This run uses the ASAP7 PDK with modified .lib files. The gates' delay, capacitance and power values were changed, so the results differ from those of the original ASAP7. The other PDK files (.lef, .gds, wire RC) are unchanged.

File: src/rtl/input_debouncer.sv
// input_debouncer: multi-channel button/switch conditioner.
// Each channel has a reset-aware synchroniser, an optional polarity inversion,
// a stability counter that accepts a new level only after it has been held for
// DEBOUNCE_CYCLES, registered rise/fall pulses, and an optional long-press pulse.
module input_debouncer #(
    parameter int unsigned             NUM_INPUTS        = 2,
    parameter int unsigned             SYNC_STAGES       = 2,
    parameter int unsigned             DEBOUNCE_CYCLES   = 120000,
    parameter int unsigned             LONG_PRESS_CYCLES = 0,
    parameter logic [NUM_INPUTS-1:0]   INVERT_MASK       = '0,
    parameter logic [NUM_INPUTS-1:0]   RESET_VALUE       = '0
) (
    input  logic                  clock,
    input  logic                  reset,
    input  logic [NUM_INPUTS-1:0] raw_in,
    output logic [NUM_INPUTS-1:0] level,
    output logic [NUM_INPUTS-1:0] rise,
    output logic [NUM_INPUTS-1:0] fall,
    output logic [NUM_INPUTS-1:0] long_press
);

    localparam int unsigned           CNT_W    = $clog2(DEBOUNCE_CYCLES + 1);
    localparam logic [CNT_W-1:0]      CNT_LAST = CNT_W'(DEBOUNCE_CYCLES - 1);
    localparam logic [CNT_W-1:0]      CNT_ONE  = CNT_W'(1);
    // Synchroniser reset value is pre-inverted so s equals level right after reset.
    localparam logic [NUM_INPUTS-1:0] SYNC_RST = RESET_VALUE ^ INVERT_MASK;

    logic [SYNC_STAGES-1:0] sync_q [NUM_INPUTS];
    logic [NUM_INPUTS-1:0]  s_w;

    logic [CNT_W-1:0]       cnt_q  [NUM_INPUTS];
    logic [CNT_W-1:0]       cnt_d  [NUM_INPUTS];
    logic [NUM_INPUTS-1:0]  level_q, level_d;
    logic [NUM_INPUTS-1:0]  rise_q,  rise_d;
    logic [NUM_INPUTS-1:0]  fall_q,  fall_d;

    // Shift raw pins through the per-channel synchroniser chain
    always_ff @(posedge clock) begin
        if (!reset) begin
            for (int unsigned i = 0; i < NUM_INPUTS; i++) begin
                sync_q[i] <= {SYNC_STAGES{SYNC_RST[i]}};
            end
        end else begin
            for (int unsigned i = 0; i < NUM_INPUTS; i++) begin
                sync_q[i] <= {sync_q[i][SYNC_STAGES-2:0], raw_in[i]};
            end
        end
    end

    // Polarity-corrected synchronised sample of each channel
    always_comb begin
        s_w = '0;
        for (int unsigned i = 0; i < NUM_INPUTS; i++) begin
            s_w[i] = sync_q[i][SYNC_STAGES-1] ^ INVERT_MASK[i];
        end
    end

    // Stability counter: accept s only after it has differed from level long enough
    always_comb begin
        cnt_d   = cnt_q;
        level_d = level_q;
        rise_d  = '0;
        fall_d  = '0;
        for (int unsigned i = 0; i < NUM_INPUTS; i++) begin
            if (s_w[i] == level_q[i]) begin
                cnt_d[i] = '0;
            end else if (cnt_q[i] == CNT_LAST) begin
                cnt_d[i]   = '0;
                level_d[i] = s_w[i];
                rise_d[i]  = s_w[i];
                fall_d[i]  = ~s_w[i];
            end else begin
                cnt_d[i] = cnt_q[i] + CNT_ONE;
            end
        end
    end

    // Debounce state and edge-pulse registers
    always_ff @(posedge clock) begin
        if (!reset) begin
            level_q <= RESET_VALUE;
            rise_q  <= '0;
            fall_q  <= '0;
            for (int unsigned i = 0; i < NUM_INPUTS; i++) begin
                cnt_q[i] <= '0;
            end
        end else begin
            level_q <= level_d;
            rise_q  <= rise_d;
            fall_q  <= fall_d;
            for (int unsigned i = 0; i < NUM_INPUTS; i++) begin
                cnt_q[i] <= cnt_d[i];
            end
        end
    end

    assign level = level_q;
    assign rise  = rise_q;
    assign fall  = fall_q;

    generate
        if (LONG_PRESS_CYCLES > 0) begin : g_long
            localparam int unsigned      HOLD_W    = $clog2(LONG_PRESS_CYCLES + 1);
            localparam logic [HOLD_W-1:0] HOLD_LAST = HOLD_W'(LONG_PRESS_CYCLES - 1);
            localparam logic [HOLD_W-1:0] HOLD_ONE  = HOLD_W'(1);

            logic [HOLD_W-1:0]     hcnt_q [NUM_INPUTS];
            logic [HOLD_W-1:0]     hcnt_d [NUM_INPUTS];
            logic [NUM_INPUTS-1:0] fired_q, fired_d;
            logic [NUM_INPUTS-1:0] lp_q,    lp_d;

            // Hold timer: count high cycles, fire once, re-arm when level drops
            always_comb begin
                hcnt_d  = hcnt_q;
                fired_d = fired_q;
                lp_d    = '0;
                for (int unsigned i = 0; i < NUM_INPUTS; i++) begin
                    if (!level_q[i]) begin
                        hcnt_d[i]  = '0;
                        fired_d[i] = 1'b0;
                    end else if (!fired_q[i]) begin
                        if (hcnt_q[i] == HOLD_LAST) begin
                            lp_d[i]    = 1'b1;
                            fired_d[i] = 1'b1;
                        end else begin
                            hcnt_d[i] = hcnt_q[i] + HOLD_ONE;
                        end
                    end
                end
            end

            // Hold timer registers
            always_ff @(posedge clock) begin
                if (!reset) begin
                    fired_q <= '0;
                    lp_q    <= '0;
                    for (int unsigned i = 0; i < NUM_INPUTS; i++) begin
                        hcnt_q[i] <= '0;
                    end
                end else begin
                    fired_q <= fired_d;
                    lp_q    <= lp_d;
                    for (int unsigned i = 0; i < NUM_INPUTS; i++) begin
                        hcnt_q[i] <= hcnt_d[i];
                    end
                end
            end

            assign long_press = lp_q;
        end else begin : g_no_long
            assign long_press = '0;
        end
    endgenerate

endmodule

File: config.mk
export PLATFORM = asap7
export DESIGN_NAME = input_debouncer
export DESIGN_NICKNAME = d
export VERILOG_FILES = /design/src/rtl/input_debouncer.sv
export SDC_FILE = /design/constraint.sdc
export NUM_CORES = 1
export LEC_CHECK = 0
export ABC_AREA = 0
export BC_NLDM_LIB_FILES = /design/modified/asap7sc7p5t_AO_RVT_FF_nldm_211120.lib /design/modified/asap7sc7p5t_INVBUF_RVT_FF_nldm_220122.lib /design/modified/asap7sc7p5t_OA_RVT_FF_nldm_211120.lib /design/modified/asap7sc7p5t_SIMPLE_RVT_FF_nldm_211120.lib /design/modified/asap7sc7p5t_SEQ_RVT_FF_nldm_220123.lib
export BUFFER_PORTS_ARGS = -buffer_cell BUFx2_ASAP7_75t_R
export CAP_MARGIN = 5
export CORE_MARGIN = 1
export CORE_UTILIZATION = 35
export CORNER = BC
export CTS_CLUSTER_DIAMETER = 20
export CTS_CLUSTER_SIZE = 12
export DETAILED_ROUTE_END_ITERATION = 7
export GPL_ROUTABILITY_DRIVEN = 1
export HOLD_SLACK_MARGIN = 5.0
export PLACE_DENSITY_LB_ADDON = 0.1
export SLEW_MARGIN = 20
export SYNTH_ARGS = -nofsm -noshare
export SYNTH_HDL_FRONTEND = slang
export SYNTH_SLANG_ARGS = --single-unit
File: constraint.sdc
# times in ps, capacitances in fF
create_clock -name clock -period 440 [get_ports clock]
set_input_delay 22 -clock clock [delete_from_list [all_inputs] [get_ports clock]]
set_output_delay 22 -clock clock [all_outputs]
set_load 2 [all_outputs]
File: asap7_excerpts/config.mk
# Some lines of asap7/config.mk
# A value set with ?= is a default, which the design's own settings replace.
export DONT_USE_CELLS          = *x1p*_ASAP7* *xp*_ASAP7*
export DONT_USE_CELLS          += SDF* ICG*
export IO_PLACER_H             ?= M4
export IO_PLACER_V             ?= M5
export PLACE_DENSITY ?= 0.60
export MIN_ROUTING_LAYER       ?= M2
export MIN_CLK_ROUTING_LAYER   ?= M4
export MAX_ROUTING_LAYER       ?= M7
File: asap7_excerpts/tech.lef
# Some lines of asap7/lef/asap7_tech_1x_201209.lef
LAYER M1
  TYPE ROUTING ;
  DIRECTION VERTICAL ;
  PITCH 0.036 ;
  WIDTH 0.018 ;
END M1
LAYER M2
  TYPE ROUTING ;
  DIRECTION HORIZONTAL ;
  WIDTH 0.018 ;
  PITCH 0.045 0.036 ;
END M2
LAYER M3
  TYPE ROUTING ;
  DIRECTION VERTICAL ;
  PITCH 0.036 ;
  WIDTH 0.018 ;
END M3
LAYER M4
  TYPE ROUTING ;
  DIRECTION HORIZONTAL ;
  PITCH 0.048 ;
  WIDTH 0.024 ;
END M4
LAYER M5
  TYPE ROUTING ;
  DIRECTION VERTICAL ;
  PITCH 0.048 ;
  WIDTH 0.024 ;
END M5
LAYER M6
  TYPE ROUTING ;
  DIRECTION HORIZONTAL ;
  PITCH 0.064 ;
  WIDTH 0.032 ;
END M6
LAYER M7
  TYPE ROUTING ;
  DIRECTION VERTICAL ;
  PITCH 0.064 ;
  WIDTH 0.032 ;
  TYPE ROUTING ;
  DIRECTION VERTICAL ;
END M7
# Some lines of asap7/lef/asap7sc7p5t_28_R_1x_220121a.lef
SITE asap7sc7p5t
  CLASS CORE ;
  SIZE 0.054 BY 0.270 ;
END asap7sc7p5t
File: asap7_excerpts/setRC.tcl
# Some lines of asap7/setRC.tcl
# kohm/um and fF/um, for estimates until the routed wires are extracted.
set_layer_rc -layer M2 -resistance 4.62311E-02 -capacitance 1.84542E-01
set_layer_rc -layer M3 -resistance 3.63251E-02 -capacitance 1.53955E-01
set_layer_rc -layer M4 -resistance 2.03083E-02 -capacitance 1.89434E-01
set_layer_rc -layer M5 -resistance 1.93005E-02 -capacitance 1.71593E-01
set_layer_rc -layer M6 -resistance 1.18619E-02 -capacitance 1.76146E-01
set_layer_rc -layer M7 -resistance 1.25311E-02 -capacitance 1.47030E-01
set_wire_rc -signal -resistance 3.23151E-02 -capacitance 1.73323E-01
set_wire_rc -clock -resistance 5.13971E-02 -capacitance 1.44549E-01
File: asap7_excerpts/modified/cells.lib
/* Modified .lib (not the original ASAP7 values) */
/* An excerpt, not the whole library; the values are the modified ones that the flow read. Cells:
   for some kinds of gate, the type with the most total area after synthesis (run 1). Some cells of
   the worst setup path after synthesis (run 1) are included. Some of that path's arcs have their
   delay table, with only the index points near the path's slews and loads. The other tables are
   samples, cut to their first index points. All files have the units and conditions of the first.
   Other cells, attributes and tables are omitted. */
/* /design/modified/asap7sc7p5t_AO_RVT_FF_nldm_211120.lib (modified) */
library (asap7sc7p5t_AO_RVT_FF_nldm_211120) {
  delay_model : table_lookup;
  capacitive_load_unit (1,ff);
  leakage_power_unit : "1pW";
  time_unit : "1ps";
  voltage_unit : "1V";
  input_threshold_pct_fall : 50;
  input_threshold_pct_rise : 50;
  nom_voltage : 0.77;
  output_threshold_pct_fall : 50;
  output_threshold_pct_rise : 50;
  slew_lower_threshold_pct_fall : 10;
  slew_lower_threshold_pct_rise : 10;
  slew_upper_threshold_pct_fall : 90;
  slew_upper_threshold_pct_rise : 90;
  lu_table_template (delay_template_7x7_x1) {
    variable_1 : input_net_transition;
    variable_2 : total_output_net_capacitance;
  }
  cell (AO21x1_ASAP7_75t_R) {
    area : 0.08748;
    leakage_power () {
      value : 28.7053;
    }
    pin (Y) {
      direction : output;
      function : "(A1 * A2) + (B)";
      timing () {
        related_pin : "A1";
        timing_sense : positive_unate;
        timing_type : combinational;
        cell_rise (delay_template_7x7_x1) {
          index_1 ("5, 10");
          index_2 ("0.72, 1.44, 2.88");
          values ( \
            "15.628, 18.511, 23.675", \
            "16.7408, 19.6285, 24.7856" \
          );
        }
      }
    }
    pin (A1) {
      direction : input;
      capacitance : 0.576607;
    }
    pin (A2) {
      direction : input;
      capacitance : 0.589781;
    }
    pin (B) {
      direction : input;
      capacitance : 0.590051;
    }
  }
}
/* /design/modified/asap7sc7p5t_INVBUF_RVT_FF_nldm_220122.lib (modified) */
library (asap7sc7p5t_INVBUF_RVT_FF_nldm_211120) {
  lu_table_template (delay_template_7x7_x1) {
    variable_1 : input_net_transition;
    variable_2 : total_output_net_capacitance;
  }
  power_lut_template (power_template_7x7_x1) {
    variable_1 : input_transition_time;
    variable_2 : total_output_net_capacitance;
  }
  cell (BUFx2_ASAP7_75t_R) {
    area : 0.0729;
    leakage_power () {
      value : 48.708;
    }
    pin (Y) {
      direction : output;
      function : "A";
    }
    pin (A) {
      direction : input;
      capacitance : 0.675139;
    }
  }
  cell (BUFx6f_ASAP7_75t_R) {
    area : 0.1458;
    pin (Y) {
      direction : output;
      function : "A";
      timing () {
        related_pin : "A";
        timing_sense : positive_unate;
        timing_type : combinational;
        cell_fall (delay_template_7x7_x1) {
          index_1 ("10, 20, 40");
          index_2 ("2.88, 5.76, 11.52");
          values ( \
            "18.8448, 21.1276, 25.0205", \
            "23.1812, 25.4994, 29.3209", \
            "29.4051, 31.8519, 35.8507" \
          );
        }
      }
    }
    pin (A) {
      direction : input;
      capacitance : 1.5598;
    }
  }
  cell (INVx1_ASAP7_75t_R) {
    area : 0.04374;
    leakage_power () {
      value : 17.6127;
    }
    pin (Y) {
      direction : output;
      function : "!A";
      timing () {
        related_pin : "A";
        timing_sense : negative_unate;
        timing_type : combinational;
        cell_rise (delay_template_7x7_x1) {
          index_1 ("5, 10");
          index_2 ("0.72, 1.44, 2.88");
          values ( \
            "7.61913, 10.5162, 16.1891", \
            "9.78734, 12.9832, 18.6305" \
          );
        }
      }
      internal_power () {
        related_pin : "A";
        rise_power (power_template_7x7_x1) {
          index_1 ("5, 10, 20");
          index_2 ("0.72, 1.44");
          values ( \
            "0.135819, 0.139881", \
            "0.130771, 0.133215", \
            "0.132534, 0.133489" \
          );
        }
      }
    }
    pin (A) {
      direction : input;
      capacitance : 0.587996;
    }
  }
}
/* /design/modified/asap7sc7p5t_OA_RVT_FF_nldm_211120.lib (modified) */
library (asap7sc7p5t_OA_RVT_FF_nldm_211120) {
  lu_table_template (delay_template_7x7_x1) {
    variable_1 : input_net_transition;
    variable_2 : total_output_net_capacitance;
  }
  cell (OAI21x1_ASAP7_75t_R) {
    area : 0.11664;
    leakage_power () {
      value : 53.1133;
    }
    pin (Y) {
      direction : output;
      function : "(!A1 * !A2) + (!B)";
      timing () {
        related_pin : "A1";
        timing_sense : negative_unate;
        timing_type : combinational;
        cell_rise (delay_template_7x7_x1) {
          index_1 ("5, 10");
          index_2 ("0.72, 1.44, 2.88");
          values ( \
            "6.70921, 8.39524, 11.6574", \
            "8.03398, 9.69355, 12.9657" \
          );
        }
      }
    }
    pin (A1) {
      direction : input;
      capacitance : 1.05333;
    }
    pin (A2) {
      direction : input;
      capacitance : 0.917082;
    }
    pin (B) {
      direction : input;
      capacitance : 1.17206;
    }
  }
}
/* /design/modified/asap7sc7p5t_SIMPLE_RVT_FF_nldm_211120.lib (modified) */
library (asap7sc7p5t_SIMPLE_RVT_FF_nldm_250407) {
  lu_table_template (delay_template_7x7) {
    variable_1 : input_net_transition;
    variable_2 : total_output_net_capacitance;
  }
  power_lut_template (power_template_7x7) {
    variable_1 : input_transition_time;
    variable_2 : total_output_net_capacitance;
  }
  cell (AND3x2_ASAP7_75t_R) {
    area : 0.10206;
    pin (Y) {
      direction : output;
      function : "(A * B * C)";
      timing () {
        related_pin : "C";
        timing_sense : positive_unate;
        timing_type : combinational;
        cell_fall (delay_template_7x7) {
          index_1 ("10, 20");
          index_2 ("1.44, 2.88");
          values ( \
            "18.4123, 21.0666", \
            "22.3775, 25.0352" \
          );
        }
      }
    }
    pin (A) {
      direction : input;
      capacitance : 0.582172;
    }
    pin (B) {
      direction : input;
      capacitance : 0.544978;
    }
    pin (C) {
      direction : input;
      capacitance : 0.574511;
    }
  }
  cell (AND4x1_ASAP7_75t_R) {
    area : 0.10206;
    cell_leakage_power : 43.8113;
    leakage_power () {
      value : 43.8113;
    }
    pin (Y) {
      direction : output;
      function : "(A * B * C * D)";
      internal_power () {
        related_pin : "D";
        rise_power (power_template_7x7) {
          index_1 ("5, 10, 20");
          index_2 ("0.72, 1.44");
          values ( \
            "0.197112, 0.200846", \
            "0.192046, 0.195709", \
            "0.186672, 0.189835" \
          );
        }
      }
    }
    pin (A) {
      direction : input;
      capacitance : 0.585255;
    }
    pin (B) {
      direction : input;
      capacitance : 0.546335;
    }
    pin (C) {
      direction : input;
      capacitance : 0.544779;
    }
    pin (D) {
      direction : input;
      capacitance : 0.56075;
    }
  }
  cell (NAND2x1_ASAP7_75t_R) {
    area : 0.08748;
    cell_leakage_power : 24.8278;
    leakage_power () {
      value : 24.8278;
    }
    pin (Y) {
      direction : output;
      function : "(!A) + (!B)";
      timing () {
        related_pin : "A";
        timing_sense : negative_unate;
        timing_type : combinational;
        cell_rise (delay_template_7x7) {
          index_1 ("5, 10");
          index_2 ("0.72, 1.44");
          values ( \
            "7.13454, 8.97662", \
            "8.64246, 10.4955" \
          );
        }
      }
    }
    pin (A) {
      direction : input;
      capacitance : 0.992662;
    }
    pin (B) {
      direction : input;
      capacitance : 0.994106;
    }
  }
  cell (NOR3x1_ASAP7_75t_R) {
    area : 0.16038;
    cell_leakage_power : 30.0618;
    leakage_power () {
      value : 30.0618;
    }
    pin (Y) {
      direction : output;
      function : "(!A * !B * !C)";
      timing () {
        related_pin : "A";
        timing_sense : negative_unate;
        timing_type : combinational;
        cell_rise (delay_template_7x7) {
          index_1 ("5, 10");
          index_2 ("0.72, 1.44");
          values ( \
            "5.50124, 7.19383", \
            "6.61854, 8.3338" \
          );
        }
      }
    }
    pin (A) {
      direction : input;
      capacitance : 1.263;
    }
    pin (B) {
      direction : input;
      capacitance : 1.22891;
    }
    pin (C) {
      direction : input;
      capacitance : 1.19434;
    }
  }
  cell (OR2x6_ASAP7_75t_R) {
    area : 0.17496;
    pin (Y) {
      direction : output;
      function : "(A) + (B)";
      timing () {
        related_pin : "B";
        timing_sense : positive_unate;
        timing_type : combinational;
        cell_fall (delay_template_7x7) {
          index_1 ("10, 20, 40");
          index_2 ("2.88, 5.76, 11.52");
          values ( \
            "23.3052, 25.707, 29.6148", \
            "26.0715, 28.4677, 32.3672", \
            "30.6307, 33.0958, 37.0674" \
          );
        }
      }
    }
    pin (A) {
      direction : input;
      capacitance : 1.11296;
    }
    pin (B) {
      direction : input;
      capacitance : 1.10821;
    }
  }
  cell (OR3x1_ASAP7_75t_R) {
    area : 0.08748;
    cell_leakage_power : 25.4823;
    leakage_power () {
      value : 25.4823;
    }
    pin (Y) {
      direction : output;
      function : "(A) + (B) + (C)";
    }
    pin (A) {
      direction : input;
      capacitance : 0.653695;
    }
    pin (B) {
      direction : input;
      capacitance : 0.613187;
    }
    pin (C) {
      direction : input;
      capacitance : 0.646268;
    }
  }
  cell (OR4x2_ASAP7_75t_R) {
    area : 0.11664;
    pin (Y) {
      direction : output;
      function : "(A) + (B) + (C) + (D)";
      timing () {
        related_pin : "B";
        timing_sense : positive_unate;
        timing_type : combinational;
        cell_fall (delay_template_7x7) {
          index_1 ("5, 10");
          index_2 ("1.44, 2.88, 5.76, 11.52");
          values ( \
            "35.5473, 39.4493, 45.6956, 55.8861", \
            "36.6828, 40.5825, 46.8257, 57.0484" \
          );
        }
      }
    }
    pin (A) {
      direction : input;
      capacitance : 0.656953;
    }
    pin (B) {
      direction : input;
      capacitance : 0.61397;
    }
    pin (C) {
      direction : input;
      capacitance : 0.611683;
    }
    pin (D) {
      direction : input;
      capacitance : 0.629715;
    }
  }
  cell (OR5x1_ASAP7_75t_R) {
    area : 0.11664;
    pin (Y) {
      direction : output;
      function : "(A) + (B) + (C) + (D) + (E)";
      timing () {
        related_pin : "A";
        timing_sense : positive_unate;
        timing_type : combinational;
        cell_fall (delay_template_7x7) {
          index_1 ("20, 40");
          index_2 ("0.72, 1.44, 2.88");
          values ( \
            "33.7126, 37.4981, 43.6143", \
            "39.6568, 43.5103, 49.6504" \
          );
        }
      }
    }
    pin (A) {
      direction : input;
      capacitance : 0.56734;
    }
    pin (B) {
      direction : input;
      capacitance : 0.522478;
    }
    pin (C) {
      direction : input;
      capacitance : 0.520474;
    }
    pin (D) {
      direction : input;
      capacitance : 0.52088;
    }
    pin (E) {
      direction : input;
      capacitance : 0.561649;
    }
  }
  cell (TIELOx1_ASAP7_75t_R) {
    area : 0.04374;
    cell_leakage_power : 0.624966;
    leakage_power () {
      value : 0.624966;
    }
    pin (L) {
      direction : output;
      function : "0";
    }
  }
  cell (XOR2x2_ASAP7_75t_R) {
    area : 0.16038;
    cell_leakage_power : 105.672;
    leakage_power () {
      value : 105.672;
    }
    pin (Y) {
      direction : output;
      function : "(A * !B) + (!A * B)";
      timing () {
        related_pin : "A";
        timing_sense : non_unate;
        timing_type : combinational;
        cell_rise (delay_template_7x7) {
          index_1 ("5, 10");
          index_2 ("1.44, 2.88");
          values ( \
            "21.8279, 24.2709", \
            "23.2145, 25.6613" \
          );
        }
      }
    }
    pin (A) {
      direction : input;
      capacitance : 1.15516;
    }
    pin (B) {
      direction : input;
      capacitance : 1.25482;
    }
  }
}
/* /design/modified/asap7sc7p5t_SEQ_RVT_FF_nldm_220123.lib (modified) */
library (asap7sc7p5t_SEQ_RVT_FF_nldm_220123) {
  lu_table_template (delay_template_7x7) {
    variable_1 : input_net_transition;
    variable_2 : total_output_net_capacitance;
  }
  power_lut_template (passive_power_template_7x1) {
    variable_1 : input_transition_time;
  }
  cell (DFFHQNx1_ASAP7_75t_R) {
    area : 0.2916;
    leakage_power () {
      value : 79.8699;
    }
    pin (QN) {
      direction : output;
      function : "IQN";
      timing () {
        related_pin : "CLK";
        timing_sense : non_unate;
        timing_type : rising_edge;
        cell_fall (delay_template_7x7) {
          index_1 ("5, 10, 20");
          index_2 ("2.88, 5.76, 11.52");
          values ( \
            "46.1377, 55.9723, 72.3754", \
            "47.8355, 57.6689, 74.0558", \
            "50.8434, 60.6801, 77.1006" \
          );
        }
      }
    }
    pin (CLK) {
      direction : input;
      capacitance : 0.443708;
      internal_power () {
        when : "(!D * !QN)";
        fall_power (passive_power_template_7x1) {
          index_1 ("5, 10");
          values ( \
            "0.452562, 0.448909" \
          );
        }
      }
    }
    pin (D) {
      direction : input;
      capacitance : 0.528147;
    }
    ff (IQN,IQNN) {
      clocked_on : "CLK";
      next_state : "!D";
    }
  }
}
# results with the modified .lib
# Use of the excerpt's cells after synthesis (run 1)
# lib_cell n area_um2
set synth_cells_by_type {}
lappend synth_cells_by_type {DFFHQNx1 44 12.830}
lappend synth_cells_by_type {INVx1 33 1.443}
lappend synth_cells_by_type {AND4x1 13 1.327}
lappend synth_cells_by_type {OR3x1 15 1.312}
lappend synth_cells_by_type {XOR2x2 7 1.123}
lappend synth_cells_by_type {OAI21x1 9 1.050}
lappend synth_cells_by_type {NAND2x1 10 0.875}
lappend synth_cells_by_type {AND3x2 5 0.510}
lappend synth_cells_by_type {NOR3x1 3 0.481}
lappend synth_cells_by_type {OR5x1 4 0.467}
lappend synth_cells_by_type {BUFx2 6 0.437}
lappend synth_cells_by_type {BUFx6f 2 0.292}
lappend synth_cells_by_type {AO21x1 3 0.262}
lappend synth_cells_by_type {OR2x6 1 0.175}
lappend synth_cells_by_type {OR4x2 1 0.117}
lappend synth_cells_by_type {TIELOx1 1 0.044}
lappend synth_cells_by_type {{other types (12)} 60 6.459}
lappend synth_cells_by_type {total 217 29.204}

# Slew, load and delay along the worst setup path after synthesis (run 1)
# OpenSTA, ideal clock, no wires.
dict set report synth_launch {
  path_kind {register to register}
  launch_clk_at_ps 0.0
}
# lib_cell pins edges input_transition_ps fanout output_load_fF arc_delay_ps t_out_ps
set synth_arcs {}
lappend synth_arcs {DFFHQNx1 {CLK to QN} {rise to fall} 0.0 5 4.00 48.3 48.3}
lappend synth_arcs {OR5x1 {A to Y} {fall to fall} 33.3 1 1.56 42.0 90.2}
lappend synth_arcs {BUFx6f {A to Y} {fall to fall} 19.2 10 7.96 26.6 116.8}
lappend synth_arcs {OR2x6 {B to Y} {fall to fall} 14.7 3 2.14 24.0 140.8}
lappend synth_arcs {OR4x2 {B to Y} {fall to fall} 9.7 8 5.70 46.6 187.5}
lappend synth_arcs {BUFx6f {A to Y} {fall to fall} 27.6 10 5.39 27.6 215.1}
lappend synth_arcs {AND3x2 {C to Y} {fall to fall} 12.2 1 0.53 17.6 232.7}
dict set report synth_capture {
  t_arrival_ps 232.7
  required_ps 431.9
  setup_slack_ps 199.2
}

# results with the modified .lib
==> out/qor.yml, run 1 <==
worst_setup_path:
  cp_common_cell: "OR5x1"
  slowest_delay_ps: 88
  crit_path_end_kind: "register"
  start_kind: "register"
  path_cells: "OR5x1, OR5x1, AO21x1"
  cp.arrival_ps: 316
  worstSetupPathType: "register to register"
  cp_num_buf_inv: 0
  crit_path_max_fanout: 17
  worst_ep_required_time_ps: 497
  crit_family: "simple AND/OR/NAND/NOR gates"
  crit_path_top_delay_cell: "OR5x1"
cells_and_area:
  fin_nets: 237
  utilization_pct: 39.9
  final_common_cell: "DFFHQNx1"
  diodes: 0
  fillers: 374
  most-common-layout-cells: "DFFHQNx1, INVx1, BUFx2"
  drive_above_1_share_pct: 28.6
  syn_to_final_growth_pct: 10.3
cts:
  cts_buffers: 5
  htreeDepth: 2
  cts_sinks: 44
  cts-root-buf: "BUFx2"
  clkLatencyLatePin_ps: 58
  clk_pin_slew_ps: 37
  cts_tree: "built"
  clk_path_buf_depth: 2
  cts_resized: 0
floorplan:
  start_util_pct: 36.1
  die_w_um: 11.1
  core_area_um2: 80.8
  die-area_um2: 124
  die_h_um: 11.1
  io_pins: 12
  rows: 33
routing:
  drtIter0Drc: 30
  first_pass_iters: 3
  dr_wl_m3_um: 197
  wirelength_um: 446
  drc: 0
  via_count: 1824
  wl_m4_um: 24
  postRouteAntennaNets: 0
  vias_per_cell: 6.08
  wl_m2_um: 215
  wire_per_inst_um: 1.49
sta:
  finalClockSkew_ps: 4.87
  hold_viol_final: 0
  tightestPinTransition_ps: 103
  rsz0062_at_grt: "false"
  setup_tns_ps: 0
  fin_crit_ps: 259
  finalCritPeriodShare_pct: 58.8
  finalSetupViolCount: 0
  max_freq_mhz: 3870
  fin_ws_ps: 181
  slew_headroom_pct: 67.7
  maxSlewViolCount: 0
global_routing:
  grtUsageTotal_pct: 4.64
  grt_max_degree: 20
  grt_pass1_wl_um: 748
  gr-total-overflow: 0
  grt_pass1_vias: 1704
logic_synthesis:
  synth.ff_latch_count: 44
  ys_seq_area_share_pct: 43.9
  syn_inst: 217
  netlist_area_um2: 29.2
  syn_avg_cell_area_um2: 0.135
  yosys.area.top_type_share_pct: 43.9
  yosys-top-cells-area: "DFFHQNx1, INVx1, AND4x1, OR3x1, AND4x2"
  yosys_warnings: 1
  synth_top_area_cell: "DFFHQNx1"
  synth.lib_cells_used.distinct: 28
worst_hold_path:
  hp-class: "input port to register"
placement:
  hpwl_um: 301
  port_buffers: 9
  globalplace.congestion: 0.519
  pre_cts_ws_ps: 181
job:
  maxCapViolations: 0
pwr:
  p_per_area_nw_per_um2: 4880
  ir_worst_vdd_v: 0.00102
  leakagePower_nw: 10.1
outcome:
  status: "completed"
==> metal layers <==
| metal | share of wire (%) | GRT usage, % |
|---|---|---|
| M2 | 48 | 11.3 |
| M3 | 44 | 8.19 |
| M4 | 5.4 | 2.02 |
| M5 | 1.8 | 1.19 |
| M6 | 0 | 0 |
| M7 | 0 | 0 |
==> path summary, 6_finish.rpt <==
kind	from	to	slack, ps	cells past startpoint
max reg2reg	cnt_q[0]	level[1]	181	3
min	reset	sync_q[0][3]	11	4
max	cnt_q[0]	level[1]	181	3
min reg2reg	sync_q[0][0]	sync_q[0][1]	36	1
==> cell usage after synthesis (all sizes together) <==
cell type   n
DFFHQN     44
INV        33
AND4       24
AND3       17
OR3        16
OR4        12
NAND2      10
OAI21       9
BUF         8
AND2        7
XOR2        7
OR2         6
XNOR2       5
NOR2        4
OR5         4
AO21        3
NOR3        3
AND5        2
AO31        1
AOI211      1
TIELO       1
==> report_power, final <==
part,internal (mW),total (mW),switching [mW]
clock,0.0134,0.0586,0.0452
sequential,0.0934,0.0942,0.000811
combinational,0.00167,0.00440,0.00272
==> timing repair <==
action | CTS | global route
hold buffers | 7 | 0
setup buffers | 0 | 0
hold endpoints to repair | 5 | 0
==> cell families after synthesis <==
logic type,share of synthesized area (%)
AND/OR/NAND/NOR,36.0
buffers and inverters,7.44
AO/OA/AOI/OAI,5.89
other,0.150
flip-flops,43.9
XOR/XNOR,6.59
==> registers in the layout (all words and copies together), names as in the netlist <==
register,flops
cnt_q,34
fall,2
level,2
rise,2
sync_q,4
==> worst reg2reg max path, delay by kind of cell (launching register included) <==
kind             cells  stage delay [ps]
flip-flops           1               59
AND/OR/NAND/NOR      2              158
AO/OA/AOI/OAI        1               40
==> layout make-up <==
class | instances | area, um2 | share of cell area, %
clock buffer | 6 | 0.481 | 1.49
clock inverter | 2 | 0.131 | 0.407
inverter | 33 | 1.44 | 4.48
multi-input combinational | 131 | 14.2 | 43.9
sequential | 44 | 12.8 | 39.8
tap | 66 | 1.92 | 5.97
tie | 2 | 0.0875 | 0.271
timing repair buffer | 16 | 1.17 | 3.62
==> per-stage QoR <==
stage          instances  hold WS, ps  area [um2]  total power [mW]
2_1_floorplan        218         25.7        29.2             0.101
3_3_place_gp         285         35.3        31.1             0.101
3_5_place_dp         285         33.9        31.1             0.101
4_1_cts              300         11.4        32.2             0.159
5_1_grt              300         9.86        32.2             0.163
6_report             300         11.2        32.2             0.157
(Power assumes the default switching activity.)
==> inputs of run 2 (changes only) <==
Clock period 440 ps to 242 ps, I/O delays scaled along.
# results with the modified .lib
==> run 2 against run 1 <==
  * Global-route usage is essentially flat
  * Critical path depth is 2 higher
  * Combinational power up 100%
  * Fmax up 12%
  * Power increased by 85%
  * Final cell count increased by 3.3%
  * Wire length increased by 0.22%
  * Clock power increased by 88%
  * Non-clock buffer count is 10 higher
  * Clock skew is 1.8 ps higher
  * Critical path type unchanged
==> out/qor.yml, run 2 (synthesis gave the netlist of run 1 again) <==
worst_setup_path:
  cp_num_buf_inv: 1
  slowest_delay_ps: 62
  cp.arrival_ps: 281
  crit_path_end_kind: "register"
  worstSetupPathType: "register to register"
  rr_startpoint: "cnt_q[3]"
  crit_family: "simple AND/OR/NAND/NOR gates"
  crit_path_top_delay_cell: "OR5x1"
  start_kind: "register"
  crit_path_max_fanout: 8
  worst_ep_required_time_ps: 291
  r2r_slack_ps: 10
  reg2regPathDepth: 5
  rr_endpoint: "cnt_q[7]"
  path_cells: "OR5x1, BUFx3, OR3x1, XNOR2x2, AND3x1"
cells_and_area:
  fillers: 425
  regMostFlops: "cnt_q"
  largest_reg_flops: 34
  syn_to_final_growth_pct: 13.4
  seqCellArea_um2: 12.8
  multiInputGateArea_um2: 14.2
  largestRegisters: "cnt_q x34, sync_q x4"
  final_common_cell: "DFFHQNx1"
  diodes: 0
  drive_above_1_share_pct: 32.4
  most-common-layout-cells: "DFFHQNx1, INVx1, BUFx2"
  fin_nets: 247
floorplan:
  die-area_um2: 124
  start_util_pct: 36.1
  die_w_um: 11.1
  die_h_um: 11.1
  rows: 33
  io_pins: 12
  core_area_um2: 80.8
routing:
  first_pass_iters: 2
  wire_per_inst_um: 1.44
  wirelength_um: 447
  drc: 0
  via_count: 1864
  vias_per_cell: 6.01
  postRouteAntennaNets: 0
  drtIter0Drc: 60
worst_hold_path:
  min_path_cells: 4
  hold_start: "reset"
  hp-class: "input port to register"
  whs_endpoint: "level[1]"
sta:
  fin_crit_ps: 232
  tightestPinTransition_ps: 62.2
  max_freq_mhz: 4320
  hold_viol_final: 0
  setup_tns_ps: 0
  finalClockSkew_ps: 6.66
  slew_headroom_pct: 80.6
  rsz0062_at_grt: "false"
  finalCritPeriodShare_pct: 95.7
  maxSlewViolCount: 0
  finalSetupViolCount: 0
global_routing:
  gr-total-overflow: 0
  grt_max_degree: 20
  grt_pass1_wl_um: 759
  busiest_layer: "M2"
  grt_pass1_vias: 1722
  use_m2_pct: 11.3
  grtUsagem4_pct: 1.70
  use_m3_pct: 8.27
  grtUsageTotal_pct: 4.65
placement:
  port_buffers: 9
  hpwl_um: 314
  globalplace.congestion: 0.531
cts:
  htreeDepth: 2
  cts-root-buf: "BUFx2"
  cts_buffers: 5
  cts_tree: "built"
  clkLatencyLatePin_ps: 60
  clk_pin_slew_ps: 42
  clk_path_buf_depth: 2
  cts_sinks: 44
  cts_setup_buffers: 0
job:
  maxCapViolations: 0
pwr:
  p_per_area_nw_per_um2: 8770
  ir_worst_vdd_v: 0.00202
  leakagePower_nw: 10.9
  total_power_uw: 290
outcome:
  status: "completed"
-- run 2: cell count changes in the layout (fill, tap and decap cells not counted) --
cell	before	now
OR5x2	0	1
BUFx2	21	22
BUFx4f	0	1
INVx1	34	33
BUFx5	1	0
BUFx3	0	9
OR5x1	4	3
INVx3	0	1
-- run 2: final cells by class --
class	instances	area share [%]
multi-input combinational	131	42.8
sequential	44	38.7
inverter	33	4.36
clock buffer	6	1.45
tap	66	5.81
clock inverter	2	0.484
timing repair buffer	26	6.12
tie	2	0.264
-- run 2: worst register-to-register path, stage delays in order (launching register included) --
cell and delay [ps]:
DFFHQNx1 52, OR5x1 62, BUFx3 36, OR3x1 30
XNOR2x2 21, AND3x1 21
-- run 2: what timing repair did --
item	4_1_cts	5_1_grt
resized for setup	0	1
hold buffers	8	0
endpoints found under the hold margin	6	0
setup endpoints to repair	0	1
-- run 2: metrics by stage --
| stage | util [%] | cell area (um2) | hold slack, ps | setup slack (ps) | instances |
|---|---|---|---|---|---|
| 4_1_cts | 41.0 | 33.1 | 11.0 | 2.99 | 310 |
| 5_1_grt | 41.0 | 33.1 | 10.4 | 4.22 | 310 |
| 6_report | 41.0 | 33.1 | 11.3 | 10.4 | 310 |
| 3_3_place_gp | 39.4 | 31.9 | 32.9 | 1.61 | 294 |
| 3_5_place_dp | 39.4 | 31.9 | 32.7 | 0.0494 | 294 |
| 2_1_floorplan | - | 29.2 | 15.8 | 1.19 | 218 |
-- run 2: where the power goes --
group / switching, mW / internal, mW / total, mW
registers: 0.00110 / 0.170 / 0.171
logic: 0.00557 / 0.00341 / 0.00899
clock network: 0.0858 / 0.0246 / 0.110
total: 0.0925 / 0.198 / 0.290
-- run 2: metal layers --
metal | routed length, um | vias up
M7 | 0 | -
M6 | 0 | 0
M5 | 9 | 0
M4 | 21 | 9
M3 | 197 | 47
M2 | 220 | 1008
M1 | - | 800
-- run 2: worst max-delay path by stage --
stage	depth (start not counted)	start	slack, ps	end
floorplan	6	cnt_q[17]	1	cnt_q[17]
global placement	3	cnt_q[3]	2	level[1]
detailed placement	3	cnt_q[3]	0.05	level[1]
CTS	3	cnt_q[3]	3	level[1]
global route	4	cnt_q[21]	4	level[0]
finish	5	cnt_q[3]	10	cnt_q[7]
==> inputs of run 3 (changes only) <==
Settings changed: REMOVE_ABC_BUFFERS set to 1.
# results with the modified .lib
==> run 3 against run 2 <==
  * Core utilization grew 0.70 points
  * Global-route usage grew 0.12 points
  * Flip-flop and latch count is the same
  * Clock skew shrank 1.3 ps
  * Sequential power is essentially flat
  * Hold slack gained 2.6 ps
  * Combinational power grew 0.8%
  * Die area is the same
  * Critical path depth shrank 1
  * Sequential share of layout area shrank 0.65 points
  * Final area grew 1.7%
  * Critical path type unchanged
  * Critical endpoint is now cnt_q[15]
==> out/qor.yml, run 3 (synthesis gave the netlist of run 1 again) <==
cts:
  cts_setup_buffers: 0
  cts_hold_buffers: 8
  cts_buffers: 5
  htreeDepth: 2
  cts_resized: 0
  cts_tree: "built"
  cts-root-buf: "BUFx2"
  clk_pin_slew_ps: 40
  clkLatencyLatePin_ps: 60
  cts_sinks: 44
  clk_path_buf_depth: 2
sta:
  finalSetupViolCount: 0
  fin_crit_ps: 231
  max_freq_mhz: 4330
  slew_headroom_pct: 79.7
  finalCritPeriodShare_pct: 95.5
  tightestPinTransition_ps: 64.9
  setup_tns_ps: 0
  holdWs_ps: 14.0
  maxSlewViolCount: 0
  rsz0062_at_grt: "false"
  hold_viol_final: 0
  finalClockSkew_ps: 5.37
routing:
  wirelength_um: 451
  vias_per_cell: 6.07
  dr_wl_m3_um: 228
  wire_per_inst_um: 1.44
  wl_m2_um: 191
  drtIter0Drc: 51
  drc: 0
  first_pass_iters: 3
  postRouteAntennaNets: 0
  via_count: 1900
  wl_m4_um: 19
floorplan:
  start_util_pct: 36.1
  die_w_um: 11.1
  core_area_um2: 80.8
  die_h_um: 11.1
  io_pins: 12
  die-area_um2: 124
  rows: 33
cells_and_area:
  most-common-layout-cells: "DFFHQNx1, INVx1, BUFx2"
  largest_reg_flops: 34
  fin_nets: 250
  fin_cells: 313
  final_common_cell: "DFFHQNx1"
  syn_to_final_growth_pct: 15.4
  diodes: 0
  regMostFlops: "cnt_q"
  drive_above_1_share_pct: 32.8
  final_area_um2: 33.7
  largestRegisters: "cnt_q x34, sync_q x4"
pwr:
  leakagePower_nw: 11.3
  total_power_uw: 319
  ir_worst_vdd_v: 0.00372
  p_per_area_nw_per_um2: 9470
worst_setup_path:
  crit_path_max_fanout: 10
  cp.arrival_ps: 279
  worstSetupPathType: "register to register"
  rr_endpoint: "cnt_q[15]"
  crit_path_end_kind: "register"
  start_kind: "register"
  rr_startpoint: "cnt_q[3]"
  r2r_slack_ps: 11
  worst_ep_required_time_ps: 290
  reg2regPathDepth: 4
  crit_start: "cnt_q[3]"
placement:
  hpwl_um: 318
  globalplace.congestion: 0.512
  placedCellCount: 297
  port_buffers: 9
  place_area_um2: 32.1
job:
  maxCapViolations: 0
global_routing:
  grt_max_degree: 20
  gr-total-overflow: 0
  grt_pass1_wl_um: 776
  grt_pass1_vias: 1829
  grtUsageTotal_pct: 4.77
worst_hold_path:
  min_path_cells: 4
  hp-class: "input port to register"
  whs_endpoint: "level[1]"
  hold_start: "reset"
outcome:
  status: "completed"
[run 3: cell count changes in the layout (fill, tap and decap cells not counted)]
| cell | delta |
|---|---|
| BUFx3 | +3 |
| BUFx24 | +1 |
| OR5x2 | -1 |
| OR5x1 | +1 |
| BUFx4f | -1 |
[run 3: power by group]
part           leakage (nW)  internal [mW]  switching, mW
combinational          7.05        0.00341        0.00564
clock                 0.439         0.0484         0.0903
sequential             3.84          0.170        0.00111
total                  11.3          0.222         0.0971
[run 3: final cells by class]
cell class	count	area [um2]
flip-flops and latches	44	12.8
repair buffers	29	2.29
clock inverters	2	0.160
well taps	66	1.92
inverters	33	1.44
multi-input cells	131	14.2
fillers	396	47.1
clock buffers	6	0.802
tie cells	2	0.0875
[run 3: how the worst max path moves through the flow]
stage | end | slack [ps] | cells after the start
floorplan | level[1] | 4 | 3
global placement | level[1] | 16 | 4
detailed placement | level[1] | 16 | 4
CTS | cnt_q[15] | 11 | 4
global route | cnt_q[15] | 3 | 4
finish | cnt_q[15] | 11 | 4
[run 3: stage by stage]
step	setup slack (ps)	utilization [%]
after global routing	2.79	41.7
final	10.9	41.7
after CTS	11.5	41.7
after detailed placement	16.5	39.8
after floorplan	3.50	-
after global placement	16.2	39.8
[run 3: per-layer routing]
metal	vias to the layer above	track usage, %	share of wire (%)
M4	14	1.57	4.2
M3	42	9.79	51
M5	0	1.63	2.7
M1	806	-	-
M7	-	0	0
M6	0	0	0
M2	1038	10.1	42
[run 3: worst max-delay path, cell delays in order, from the launching register on]
cell and delay (ps):
DFFHQNx1 53, OR5x1 68, OR4x1 53, XNOR2x2 24, AND3x1 21
